$ cat src/rtl/mem_arb_pkg.sv
// Shared types and defaults for the memory-port arbiter (state, grant owner, widths).
package mem_arb_pkg;

  localparam int DEFAULT_DATA_WIDTH = 32;
  localparam int DEFAULT_ADDR_WIDTH = 20;
  localparam int MAX_READ_LATENCY   = 4;

  typedef enum logic [1:0] {
    IDLE   = 2'd0,
    CMD_WR = 2'd1,
    CMD_RD = 2'd2
  } arb_state_t;

  typedef enum logic [1:0] {
    OWN_NONE = 2'd0,
    OWN_WR   = 2'd1,
    OWN_RD   = 2'd2
  } owner_t;

  // Writes win unless a read is waiting and the write burst budget is spent.
  function automatic owner_t pick_owner(input logic wr_req, input logic rd_req,
                                        input logic burst_full);
    if (wr_req && !(rd_req && burst_full)) return OWN_WR;
    if (rd_req) return OWN_RD;
    return OWN_NONE;
  endfunction

endpackage

$ cat src/rtl/rd_latency_pipe.sv
// Valid-bit shift register that tracks outstanding reads of a fixed-latency slave.
module rd_latency_pipe #(
  parameter int DEPTH = 1
) (
  input  logic clk,
  input  logic flush,
  input  logic in_valid,
  output logic out_valid
);

  logic [DEPTH-1:0] pipe_q;

  always_ff @(posedge clk) begin
    if (flush) begin
      pipe_q <= '0;
    end else begin
      pipe_q[0] <= in_valid;
      for (int i = 1; i < DEPTH; i++) pipe_q[i] <= pipe_q[i-1];
    end
  end

  assign out_valid = pipe_q[DEPTH-1];

endmodule

$ cat src/rtl/mem_port_arbiter.sv
// Shares one Avalon-MM master port between acc_recv writes and acc_send reads.
// Optional statistics counters are built only when MEM_ARB_STATS_EN is defined.
module mem_port_arbiter
  import mem_arb_pkg::*;
#(
  parameter int DATA_WIDTH   = DEFAULT_DATA_WIDTH,
  parameter int ADDR_WIDTH   = DEFAULT_ADDR_WIDTH,
  parameter int READ_LATENCY = 1,
  parameter int MAX_WR_BURST = 8
) (
  input  logic                  clk,
  input  logic                  reset,
  input  logic                  req_s,
  input  logic [ADDR_WIDTH-1:0] addr_s,
  output logic                  ack_s,
  output logic [DATA_WIDTH-1:0] rdata_s,
  output logic                  rvalid_s,
  input  logic                  write_r,
  input  logic [ADDR_WIDTH-1:0] write_addr_r,
  input  logic [DATA_WIDTH-1:0] data_to_mem_r,
  output logic                  ack_r,
  output logic [ADDR_WIDTH-1:0] mem_addr,
  output logic                  write,
  output logic                  read,
  output logic [DATA_WIDTH-1:0] writedata,
  input  logic [DATA_WIDTH-1:0] readdata,
  input  logic                  waitrequest,
  output logic                  chipselect,
  output logic [31:0]           stat_wr_cnt,
  output logic [31:0]           stat_rd_cnt,
  output logic [31:0]           stat_wait_cnt,
  output arb_state_t            dbg_state
);

  localparam int RD_LAT = (READ_LATENCY > MAX_READ_LATENCY) ? MAX_READ_LATENCY :
                          (READ_LATENCY < 1) ? 1 : READ_LATENCY;
  localparam int BW = $clog2(MAX_WR_BURST + 1);
  localparam logic [BW-1:0] BURST_MAX = BW'(MAX_WR_BURST);

  // Handshake: a command is accepted in any cycle where state is CMD_* and
  // waitrequest is low; the owner's ack pulses in that cycle, and a request
  // still high at the end of that cycle is taken as the owner's next request.
  arb_state_t            state_q, state_d;
  logic [BW-1:0]         burst_q, burst_d;
  logic [ADDR_WIDTH-1:0] addr_d;
  logic [DATA_WIDTH-1:0] wdata_d;
  logic                  read_d, write_d;
  logic                  accept, select_en;
  owner_t                winner;

  always_comb begin
    accept    = (state_q != IDLE) && !waitrequest;
    select_en = (state_q == IDLE) || accept;
    winner    = pick_owner(write_r, req_s, burst_q == BURST_MAX);
    ack_r     = accept && (state_q == CMD_WR);
    ack_s     = accept && (state_q == CMD_RD);
    state_d   = state_q;
    addr_d    = mem_addr;
    wdata_d   = writedata;
    read_d    = read;
    write_d   = write;
    burst_d   = burst_q;
    if (select_en) begin
      case (winner)
        OWN_WR: begin
          state_d = CMD_WR;
          addr_d  = write_addr_r;
          wdata_d = data_to_mem_r;
          write_d = 1'b1;
          read_d  = 1'b0;
          if (burst_q != BURST_MAX) burst_d = burst_q + 1'b1;
        end
        OWN_RD: begin
          state_d = CMD_RD;
          addr_d  = addr_s;
          write_d = 1'b0;
          read_d  = 1'b1;
          burst_d = '0;
        end
        default: begin
          state_d = IDLE;
          write_d = 1'b0;
          read_d  = 1'b0;
        end
      endcase
    end
    // The starvation guard only matters while a read is actually waiting.
    if (!req_s) burst_d = '0;
  end

  always_ff @(posedge clk) begin
    if (reset) begin
      state_q   <= IDLE;
      burst_q   <= '0;
      mem_addr  <= '0;
      writedata <= '0;
      read      <= 1'b0;
      write     <= 1'b0;
    end else begin
      state_q   <= state_d;
      burst_q   <= burst_d;
      mem_addr  <= addr_d;
      writedata <= wdata_d;
      read      <= read_d;
      write     <= write_d;
    end
  end

  assign chipselect = read | write;
  assign dbg_state  = state_q;

  rd_latency_pipe #(.DEPTH(RD_LAT)) u_rd_pipe (
    .clk       (clk),
    .flush     (reset),
    .in_valid  (ack_s),
    .out_valid (rvalid_s)
  );

  assign rdata_s = rvalid_s ? readdata : '0;

`ifdef MEM_ARB_STATS_EN
  logic [31:0] wr_cnt_q, rd_cnt_q, wait_cnt_q;

  always_ff @(posedge clk) begin
    if (reset) begin
      wr_cnt_q   <= '0;
      rd_cnt_q   <= '0;
      wait_cnt_q <= '0;
    end else begin
      if (ack_r) wr_cnt_q <= wr_cnt_q + 32'd1;
      if (ack_s) rd_cnt_q <= rd_cnt_q + 32'd1;
      if ((state_q != IDLE) && waitrequest) wait_cnt_q <= wait_cnt_q + 32'd1;
    end
  end

  assign stat_wr_cnt   = wr_cnt_q;
  assign stat_rd_cnt   = rd_cnt_q;
  assign stat_wait_cnt = wait_cnt_q;
`else
  assign stat_wr_cnt   = '0;
  assign stat_rd_cnt   = '0;
  assign stat_wait_cnt = '0;
`endif

  // A requester may only drop its request in the cycle it is acknowledged.
  a_req_s_held: assert property (@(posedge clk) disable iff (reset)
    $fell(req_s) |-> (ack_s || $past(reset)));
  a_write_r_held: assert property (@(posedge clk) disable iff (reset)
    $fell(write_r) |-> (ack_r || $past(reset)));

endmodule

$ cat config.mk
export PLATFORM = asap7
export DESIGN_NAME = mem_port_arbiter
export DESIGN_NICKNAME = d
export VERILOG_FILES = /design/src/rtl/mem_arb_pkg.sv /design/src/rtl/rd_latency_pipe.sv /design/src/rtl/mem_port_arbiter.sv
export SDC_FILE = /design/constraint.sdc
export NUM_CORES = 1
export LEC_CHECK = 0
export BUFFER_PORTS_ARGS = -buffer_cell BUFx2_ASAP7_75t_R
export CAP_MARGIN = 5
export CORE_MARGIN = 1
export CORE_UTILIZATION = 41
export CORNER = BC
export CTS_BUF_LIST = BUFx8_ASAP7_75t_R
export CTS_CLUSTER_SIZE = 12
export DETAILED_ROUTE_END_ITERATION = 8
export HOLD_SLACK_MARGIN = 2.0
export PLACE_DENSITY = 0.78
export SETUP_SLACK_MARGIN = 30.0
export SLEW_MARGIN = 10
export SYNTH_ARGS = -nofsm -noshare
export SYNTH_HDL_FRONTEND = slang
export SYNTH_SLANG_ARGS = --single-unit
export TNS_END_PERCENT = 1
$ cat constraint.sdc
# times in ps, capacitances in fF
create_clock -name clk -period 490 [get_ports clk]
set_input_delay 24.5 -clock clk [delete_from_list [all_inputs] [get_ports clk]]
set_output_delay 24.5 -clock clk [all_outputs]
set_load 0.5 [all_outputs]
==> PnR_summary.wiki, run 1 <==
{| class="wikitable"
! Metric !! Value
|-
| Result of the run || completed
|-
| Ant. Diodes || 0
|-
| Core region area || between 100 and 150 um^2
|-
| Maximum level of the CTS H-tree || 3
|-
| Routing usage on M2 || 16.5%
|-
| Starting DRC count in detailed routing || ~120
|-
| Hold Path Cell Cnt || 4
|-
| Aggregate negative setup slack || 0 ps
|-
| Number of global-route vias before repair || between 4000 and 5000
|-
| Total internal power || approximately 0.37 mW
|-
| Arrival time of the worst setup path || between 300 and 400 ps
|-
| Clk Latency, worst-skew pair || ~39 ps
|-
| GR peak layer || M3
|-
| Number of resized instances in the post-cts repair step || 0
|-
| Worst vdd rail ir drop || between 2 and 3 mV
|-
| Detailed-route vias per instance || 5.94
|-
| Start point of the worst min-delay path || data_to_mem_r[10]
|-
| Global-route wire length before repair || 2.05 mm
|-
| Number of remaining DRC errors || 0
|-
| Count of maximum capacitance violations || 0
|-
| Pin slew with the least headroom to its limit || ~250 ps
|-
| Number of iterations in the first detailed-routing pass || 3
|-
| Overall routed net length || approximately 1.4 mm
|-
| Post-layout minimum cycle time || between 200 and 300 ps
|-
| Number of nets still failing antenna checks after routing || 0
|-
| Number of warnings printed during yosys synthesis || 1
|-
| Sw Share || about 25%
|-
| Number of placement rows || 42
|-
| Routed via count || between 4000 and 5000
|-
| Setup violators final || 0
|-
| Unique cell type count in the Yosys netlist || 30
|-
| Endpoints failing hold || 0
|-
| Hold Path End || writedata[10]
|-
| Max transition margin || between 20% and 30%
|-
| Number of register bits inferred by synthesis || 59
|-
| RR Endpoint || writedata[17]
|-
| Number of CTS-inserted buffers || 9
|-
| Largest net degree at the start of global routing || 58
|-
| M4 track demand over resource || under 10%
|-
| Proportion of synthesized chip area in sequential cells || a little under a third
|-
| Lkg Pwr || roughly 39 nW
|-
| Hold Buf Count CTS || 1
|-
| Number of nets in the final layout || 757
|-
| Worst setup margin || about 210 ps
|-
| Proportion of power drawn by flip-flops and latches || around two fifths
|-
| Classification of the worst setup path || reg2reg
|-
| Gate count after technology mapping || between 400 and 500
|-
| Total clock sinks || slightly below 60
|-
| Clock-pin slew of the registers on the worst-case setup and hold paths || roughly 10 ps
|-
| Final hold slack || roughly 5.5 ps
|-
| CTS tree || done
|-
| Total power || approximately 0.5 mW
|-
| Post-Syn Area per Cell || approximately 0.11 um^2
|-
| Final count of pins violating max slew || 0
|-
| Clock network fraction of design power || around a third
|-
| Switching power total || ~0.12 mW
|-
| Number of fill cells || around 700
|-
| I/O Pins || 297
|-
| Share of layout cells above drive strength 1 || a little over half
|-
| Top achievable clock speed || between 3 and 4 GHz
|-
| Critical Path Fanout Max || 34
|-
| Longest Clk Path Bufs || 2
|-
| Power per cell area || 7350 nW/um^2
|-
| Worst-case register-to-register setup slack || 210 ps
|-
| Syn Std Cell Area || 54.2 um^2
|-
| Hpwl dp || ~1.1 mm
|-
| Number of setup buffers added after CTS || 0
|-
| M3 track demand over resource || approximately 17%
|-
| Kind of path behind the tightest hold check || in2reg
|-
| Required time at the endpoint of the critical path || between 500 and 600 ps
|-
| Kind of capture point of the worst setup path || flop
|-
| Unrepaired setup endpoints after global routing || no
|-
| Portion of total power attributed to combinational logic || 24.3%
|-
| Commonest non-fill, non-tap cells in the layout || 201 x BUFx2, 96 x TIELOx1, 68 x INVx1, 59 x DFFHQNx1, 42 x OA21x2
|-
| Worst reg2reg path depth || 4
|-
| Crit Reg-Reg Startpoint || read
|-
| Wire length per cell after detailed routing || 1.90 um
|-
| Remaining Overflow, GRT || 0
|-
| Area growth syn-to-layout || 24.9%
|-
| Total GRT Usage || 8.82%
|-
| Die boundary width || 13.5 um
|-
| Final weighted congestion in routability-driven placement || 0.590
|-
| Clk_skew || approximately 2.1 ps
|-
| Post-placement setup slack || just over 200 ps
|-
| Commonest non-fill, non-tap cell in the layout || BUFx2
|-
| Number of I/O port buffers || 200
|-
| Clock root buffer master || BUFx8
|-
| Initial core utilization || about two fifths
|-
| Total die area || 182 um^2
|-
| Vertical die dimension || around 13 um
|-
| Kind of start point of the critical path || flop
|-
| Fin crit share || between 50 and 60%
|}
-- Yosys cell counts, drive strengths merged --
cell	count	area share (%)
AND2	36	5.9
AND3	24	3.9
AND4	2	0.40
AND5	5	1.1
AO21	3	0.48
AO31	1	0.43
AO32	1	0.22
AOI21	1	0.22
AOI221	1	0.38
BUF	131	18
DFFHQN	59	32
INV	65	5.2
NAND2	5	0.91
NOR2	4	0.75
OA21	42	7.9
OA211	32	6.9
OA31	22	8.9
OAI21	1	0.22
OR2	1	0.16
OR3	34	5.6
OR4	1	0.19
TIELO	1	0.081
-- sequential cells by signal, summed over array words and instances (netlist names) --
signal / cells
dbg_state: 1
u_rd_pipe.out_valid: 1
writedata: 32
mem_addr: 20
read: 1
burst_q: 4
-- area by class of cell --
class	count	area (um^2)	share of cell area [%]
Sequential cell	59	17.2	25.4
Clock inverter	5	0.248	0.366
Clock buffer	11	1.92	2.84
Multi-Input combinational cell	216	24.1	35.7
Tap cell	84	2.45	3.62
Inverter	65	2.84	4.20
Timing Repair Buffer	201	14.7	21.7
Tie cell	96	4.20	6.21
-- worst max-delay path, stage by stage, from the launching register on --
cell and delay [ps]:
DFFHQNx1 45, NAND2x2 19, AO21x1 83, NOR2x2 74
OA211x2 43
-- cell families (layout without fill, tap and decap cells) --
logic type | Yosys count | after routing | synth area share (%)
other | 1 | 96 | 0.0807
AND/OR/NAND/NOR | 112 | 112 | 18.9
buffers and inverters | 196 | 282 | 23.6
flip-flops | 59 | 59 | 31.7
AO/OA/AOI/OAI | 104 | 104 | 25.6
-- metal layers --
metal  share of wire, %  wire length, um
M4                   16              219
M7                    0                0
M5                  7.2              101
M2                   32              452
M6                    0                0
M3                   45              626
-- through the flow --
step | cell area (um^2) | cells | utilization [%]
2_1_floorplan | 58.3 | 567 | -
3_3_place_gp | 65.4 | 720 | 50.4
3_5_place_dp | 65.4 | 720 | 50.4
4_1_cts | 67.7 | 737 | 52.1
5_1_grt | 67.7 | 737 | 52.1
6_report | 67.7 | 737 | 52.1
-- worst max-delay path by stage --
| stage | slack, ps | cells after the start | startpoint | end |
|---|---|---|---|---|
| after floorplan | 317 | 5 | burst_q[2] | writedata[1] |
| after global placement | 210 | 4 | read | writedata[19] |
| after detailed placement | 204 | 4 | read | writedata[13] |
| after CTS | 210 | 4 | read | writedata[17] |
| after global routing | 193 | 4 | read | writedata[21] |
| final | 210 | 4 | read | writedata[17] |
-- power groups by stage --
| stage | registers, mW | logic (mW) | clock network, mW |
|---|---|---|---|
| after detailed placement | 0.211 | 0.120 | 0 |
| after CTS | 0.206 | 0.121 | 0.173 |
| after global placement | 0.211 | 0.119 | 0 |
| after floorplan | 0.210 | 0.0947 | 0 |
| after global routing | 0.206 | 0.127 | 0.181 |
| final | 0.206 | 0.121 | 0.171 |
Note: power is estimated with default switching activity, not from simulation.
==> run 2: changes to the inputs <==
==> constraint.sdc (replaced) <==
# times in ps, capacitances in fF
create_clock -name clk -period 290 [get_ports clk]
set_input_delay 14.5 -clock clk [delete_from_list [all_inputs] [get_ports clk]]
set_output_delay 14.5 -clock clk [all_outputs]
set_load 0.5 [all_outputs]
==> PnR_summary.wiki, run 2 (synthesis gave the netlist of run 1 again) <==
{| class="wikitable"
! Metric !! Value
|-
| Total GRT Usage || 9.21% (+0.38 points)
|-
| Number of global-route vias before repair || 4551 (+4.1%)
|-
| Ant. Diodes || 0 (unchanged)
|-
| Aggregate negative setup slack || 0 ps (unchanged)
|-
| Register bank with the most flops || writedata
|-
| Unrepaired setup endpoints after global routing || no
|-
| Worst-case register-to-register setup slack || 73 ps (-136 ps)
|-
| I/O Pins || 297 (unchanged)
|-
| Pin slew with the least headroom to its limit || 135 ps (-119 ps)
|-
| Top achievable clock speed || 4.62 GHz (+29%)
|-
| Non-filler instance count after layout || 784 (+6.4%)
|-
| Hpwl dp || 1.17 mm (+3.5%)
|-
| Number of nets still failing antenna checks after routing || 0 (unchanged)
|-
| Flip-flop count of the largest register after layout || 32 (unchanged)
|-
| Post-layout minimum cycle time || 217 ps (-63.6 ps)
|-
| Max transition margin || 57.9% (+37 points)
|-
| Number of nets in the final layout || 804 (+6.2%)
|-
| Remaining Overflow, GRT || 0 (unchanged)
|-
| Area growth syn-to-layout || 31.9%
|-
| Commonest non-fill, non-tap cells in the layout || 243 x BUFx2, 96 x TIELOx1, 65 x INVx1, 59 x DFFHQNx1, 42 x OA21x2
|-
| Share of layout cells above drive strength 1 || 57.9% (+3.5 points)
|-
| Core region area || 130 um^2 (unchanged)
|-
| Required time at the endpoint of the critical path || 327 ps (-198 ps)
|-
| Starting DRC count in detailed routing || 63 (-47%)
|-
| Count of maximum capacitance violations || 0 (unchanged)
|-
| Registers with the most flip-flops || writedata (32), mem_addr (20), burst_q (4)
|-
| Vertical die dimension || 13.5 um (unchanged)
|-
| Instance count after placement with tap cells included || 725 (+0.69%)
|-
| Final count of pins violating max slew || 0 (unchanged)
|-
| Kind of path behind the tightest hold check || in2reg
|-
| Kind of start point of the critical path || flop
|-
| Detailed-route vias per instance || 5.89 (-0.84%)
|-
| Largest net degree at the start of global routing || 34 (-41%)
|-
| Number of iterations in the first detailed-routing pass || 3 (unchanged)
|-
| Post-placement setup slack || 73.3 ps (-131 ps)
|-
| Clock root buffer master || BUFx8
|-
| Maximum level of the CTS H-tree || 3 (unchanged)
|-
| Wire length per cell after detailed routing || 1.84 um (-3.4%)
|-
| Clk_skew || 1.95 ps (-0.149 ps)
|-
| Routed via count || 4616 (+5.5%)
|-
| Final weighted congestion in routability-driven placement || 0.598 (+1.3%)
|-
| Number of remaining DRC errors || 0 (unchanged)
|-
| Fin crit share || 74.7% (+18 points)
|-
| Result of the run || completed
|-
| Worst setup margin || 73.5 ps (-136 ps)
|-
| Worst vdd rail ir drop || 4.20 mV (+54%)
|-
| Number of CTS-inserted buffers || 9 (unchanged)
|-
| Total die area || 182 um^2 (unchanged)
|-
| Setup violators final || 0 (unchanged)
|-
| Number of I/O port buffers || 200 (unchanged)
|-
| Overall routed net length || 1.44 mm (+2.8%)
|-
| Total clock sinks || 59 (unchanged)
|-
| Commonest non-fill, non-tap cell in the layout || BUFx2
|-
| Longest Clk Path Bufs || 2 (unchanged)
|-
| Lkg Pwr || 41.5 nW (+6.7%)
|-
| Power per cell area || 12300 nW/um^2 (+67%)
|-
| Arrival time of the worst setup path || 253 ps (-62 ps)
|-
| Clk Latency, worst-skew pair || 39 ps (about the same)
|-
| Clock-pin slew of the registers on the worst-case setup and hold paths || 10 ps (about the same)
|-
| Classification of the worst setup path || reg2reg
|-
| Kind of capture point of the worst setup path || flop
|-
| Initial core utilization || 41.7% (unchanged)
|-
| Critical Path Fanout Max || 32 (-5.9%)
|-
| Number of placement rows || 42 (unchanged)
|-
| Die boundary width || 13.5 um (unchanged)
|-
| Endpoints failing hold || 0 (unchanged)
|-
| CTS tree || done
|-
| Global-route wire length before repair || 2.13 mm (+4.0%)
|}
[run 2: layout make-up]
class / instances / area [um^2]
fill: 679 / 58.3
multi-input combinational: 216 / 24.1
timing repair buffer: 248 / 18.3
sequential: 59 / 17.2
tie: 96 / 4.20
inverter: 65 / 2.84
tap: 84 / 2.45
clock buffer: 12 / 2.10
clock inverter: 4 / 0.277
[run 2: path summary, 6_finish.rpt]
kind,startpoint,endpoint,depth (start not counted)
worst max-delay path,read,writedata[4],4
worst min-delay path,reset,writedata[10],4
worst max register to register,read,writedata[4],4
worst min register to register,writedata[10],writedata[10],2
[run 2: metal layers]
layer  up-vias  part of all wire (%)  wire, um  GRT usage [%]
M1        1814                     -         -              -
M2        2218                    33       476           17.8
M3         446                    43       617           17.4
M4         138                    16       231           5.74
M5           0                   8.0       115           4.52
M6           0                     0         0              0
M7           -                     0         0              0
[run 2: report_power, final]
part | internal [mW] | switching [mW]
Clock | 0.191 | 0.121
Sequential | 0.339 | 0.00825
Combinational | 0.126 | 0.0938
[run 2: stage by stage]
stage               utilization [%]  instance area [um^2]  total power [mW]  hold WS (ps)
floorplan                         -                  58.3             0.515          10.8
global placement               50.8                  66.0             0.555          27.1
detailed placement             50.8                  66.0             0.557          27.6
CTS                            55.1                  71.5             0.883          5.83
global route                   55.1                  71.5             0.906          6.76
finish                         55.1                  71.5             0.880          7.07
[run 2: what timing repair did]
| item | 4_1_cts | 5_1_grt |
|---|---|---|
| setup buffers | 0 | 0 |
| hold buffers | 43 | 0 |
| endpoints found under the hold margin | 22 | 0 |
| gates resized for setup | 0 | 0 |
| setup endpoints to repair | 0 | 0 |
[run 2: worst max-delay path: stages, from the launching register on]
cell and delay (ps):
DFFHQNx1 45, NAND2x2 19, AO21x1 47, NOR2x2 48
OA211x2 40
==> run 3: changes to the inputs <==
==> constraint.sdc (replaced) <==
# times in ps, capacitances in fF
create_clock -name clk -period 200 [get_ports clk]
set_input_delay 10 -clock clk [delete_from_list [all_inputs] [get_ports clk]]
set_output_delay 10 -clock clk [all_outputs]
set_load 0.5 [all_outputs]
==> PnR_summary.wiki, run 3 (synthesis gave the netlist of run 1 again) <==
{| class="wikitable"
! Metric !! Value
|-
| Setup violators final || 0 (unchanged)
|-
| Kind of capture point of the worst setup path || flop
|-
| Instance count after placement with tap cells included || 733 (+1.1%)
|-
| I/O Pins || 297 (unchanged)
|-
| Kind of start point of the critical path || flop
|-
| Initial core utilization || 41.7% (unchanged)
|-
| Commonest non-fill, non-tap cell in the layout || BUFx2
|-
| Vertical die dimension || 13.5 um (unchanged)
|-
| Share of layout cells above drive strength 1 || 59.5% (+1.6 points)
|-
| Maximum level of the CTS H-tree || 3 (unchanged)
|-
| CTS tree || done
|-
| Number of nets in the final layout || 822 (+2.2%)
|-
| Lkg Pwr || 43.3 nW (+4.4%)
|-
| Fin crit share || 85.6% (+11 points)
|-
| Number of nets still failing antenna checks after routing || 0 (unchanged)
|-
| Post-Layout Inst Area || 73.5 um^2 (+2.9%)
|-
| Post-layout minimum cycle time || 171 ps (-45.3 ps)
|-
| Endpoints failing hold || 0 (unchanged)
|-
| Total GRT Usage || 9.74% (+0.54 points)
|-
| Count of maximum capacitance violations || 0 (unchanged)
|-
| Die boundary width || 13.5 um (unchanged)
|-
| Registers with the most flip-flops || writedata (32), mem_addr (20), burst_q (4)
|-
| Worst setup margin || 28.8 ps (-44.7 ps)
|-
| Aggregate negative setup slack || 0 ps (unchanged)
|-
| Commonest non-fill, non-tap cells in the layout || 244 x BUFx2, 96 x TIELOx1, 65 x INVx1, 57 x DFFHQNx1, 42 x OA21x2
|-
| Flip-flop count of the largest register after layout || 32 (unchanged)
|-
| Kind of path behind the tightest hold check || in2reg
|-
| Top achievable clock speed || 5.84 GHz (+26%)
|-
| Number of remaining DRC errors || 0 (unchanged)
|-
| Clk Latency, worst-skew pair || 40 ps (about the same)
|-
| Total power || 1.24 mW (+41%)
|-
| Worst vdd rail ir drop || 5.92 mV (+41%)
|-
| Post-placement setup slack || -2.47 ps (-75.7 ps)
|-
| Largest net degree at the start of global routing || 34 (unchanged)
|-
| Unrepaired setup endpoints after global routing || yes
|-
| Number of iterations in the first detailed-routing pass || 3 (unchanged)
|-
| Placed Area || 66.8 um^2 (+1.3%)
|-
| Delay-heaviest family, CP || simple AND/OR/NAND/NOR gates
|-
| Final count of pins violating max slew || 0 (unchanged)
|-
| Final weighted congestion in routability-driven placement || 0.602 (+0.65%)
|-
| Longest Clk Path Bufs || 2 (unchanged)
|-
| Arrival time of the worst setup path || 202 ps (-51 ps)
|-
| Top routing layer in use || M5
|-
| Routed length on M2 || 506 um (+6.3%)
|-
| Clock root buffer master || BUFx8
|-
| Result of the run || completed
|-
| Area growth syn-to-layout || 35.7%
|-
| Number of I/O port buffers || 200 (unchanged)
|-
| Ant. Diodes || 0 (unchanged)
|-
| Core region area || 130 um^2 (unchanged)
|-
| Chain of cells forming the critical path || AND2x4 -> AND4x2 -> BUFx6f -> OR3x2 -> OA211x2
|-
| Max transition margin || 78.9% (+21 points)
|-
| Buf+Inv Stages, Crit Path || 1 (+1)
|-
| Critical Path Fanout Max || 25 (-22%)
|-
| Max incr delay on CP || 43 ps (-5 ps)
|-
| Clk_skew || 2.46 ps (+0.514 ps)
|-
| Detailed-route vias per instance || 6.04 (+2.5%)
|-
| Overall routed net length || 1.54 mm (+7.2%)
|-
| Hpwl dp || 1.16 mm (-0.66%)
|-
| Routed via count || 4842 (+4.9%)
|-
| Number of placement rows || 42 (unchanged)
|-
| Total M4 wirelength after detailed routing || 239 um (+3.5%)
|-
| Total clock sinks || 59 (unchanged)
|-
| Global-route wire length before repair || 2.27 mm (+6.9%)
|-
| Slowest-stage cell, CP || DFFHQNx2
|-
| Wire length per cell after detailed routing || 1.93 um (+4.8%)
|-
| Clock-pin slew of the registers on the worst-case setup and hold paths || 11 ps (about the same)
|-
| Required time at the endpoint of the critical path || 231 ps (-96 ps)
|-
| Remaining Overflow, GRT || 0 (unchanged)
|-
| Pin slew with the least headroom to its limit || 67.6 ps (-67.1 ps)
|-
| Number of CTS-inserted buffers || 9 (unchanged)
|-
| Number of global-route vias before repair || 4735 (+4.0%)
|-
| M3 WL post-DR || 687 um (+11%)
|-
| Total die area || 182 um^2 (unchanged)
|-
| Power per cell area || 16900 nW/um^2 (+37%)
|-
| Register bank with the most flops || writedata
|-
| Non-filler instance count after layout || 802 (+2.3%)
|-
| Classification of the worst setup path || reg2reg
|-
| Starting DRC count in detailed routing || 119 (+89%)
|}
==> run 3: area by class of cell <==
type | instances | area (um^2)
fillers | 672 | 56.3
multi-input cells | 220 | 25.0
repair buffers | 262 | 19.7
flip-flops and latches | 59 | 17.2
tie cells | 96 | 4.20
inverters | 65 | 2.86
well taps | 84 | 2.45
clock buffers | 10 | 1.75
clock inverters | 6 | 0.379
==> run 3: stage by stage <==
stage	hold slack, ps	util (%)
final	3.34	56.6
after global placement	23.3	51.5
after floorplan	6.32	-
after global routing	2.69	56.6
after detailed placement	23.5	51.5
after CTS	2.23	56.3
==> run 3: where the power goes <==
part           internal [mW]  switching (mW)
sequential             0.492          0.0119
clock                  0.236           0.178
combinational          0.185           0.139
total                  0.913           0.329
==> run 3: worst min-delay path, stage by stage <==
cell	delay (ps)
BUFx2	10
BUFx2	14
OR2x2	14
OAI21x1	6
==> run 3: worst paths after layout <==
path / endpoint / cells after the start / start / slack [ps]
setup / recovery: writedata[11] / 5 / burst_q[2] / 29
hold / removal: writedata[10] / 4 / reset / 3
setup reg to reg: writedata[11] / 5 / burst_q[2] / 29
hold reg to reg: writedata[10] / 2 / writedata[10] / 49
==> run 3: routing by layer <==
layer / global-route usage, % / vias to the layer above
M4: 5.96 / 143
M6: 0 / 0
M3: 19.1 / 472
M7: 0 / -
M5: 4.39 / 0
M2: 18.6 / 2367
M1: - / 1860
==> run 3: what timing repair did <==
item	CTS	global route
hold buffers	44	0
gates resized for setup	6	1
cloned	3	1
setup buffers	3	2
endpoints found under the setup margin	55	37
pin swaps	3	4
hold endpoints to repair	22	0
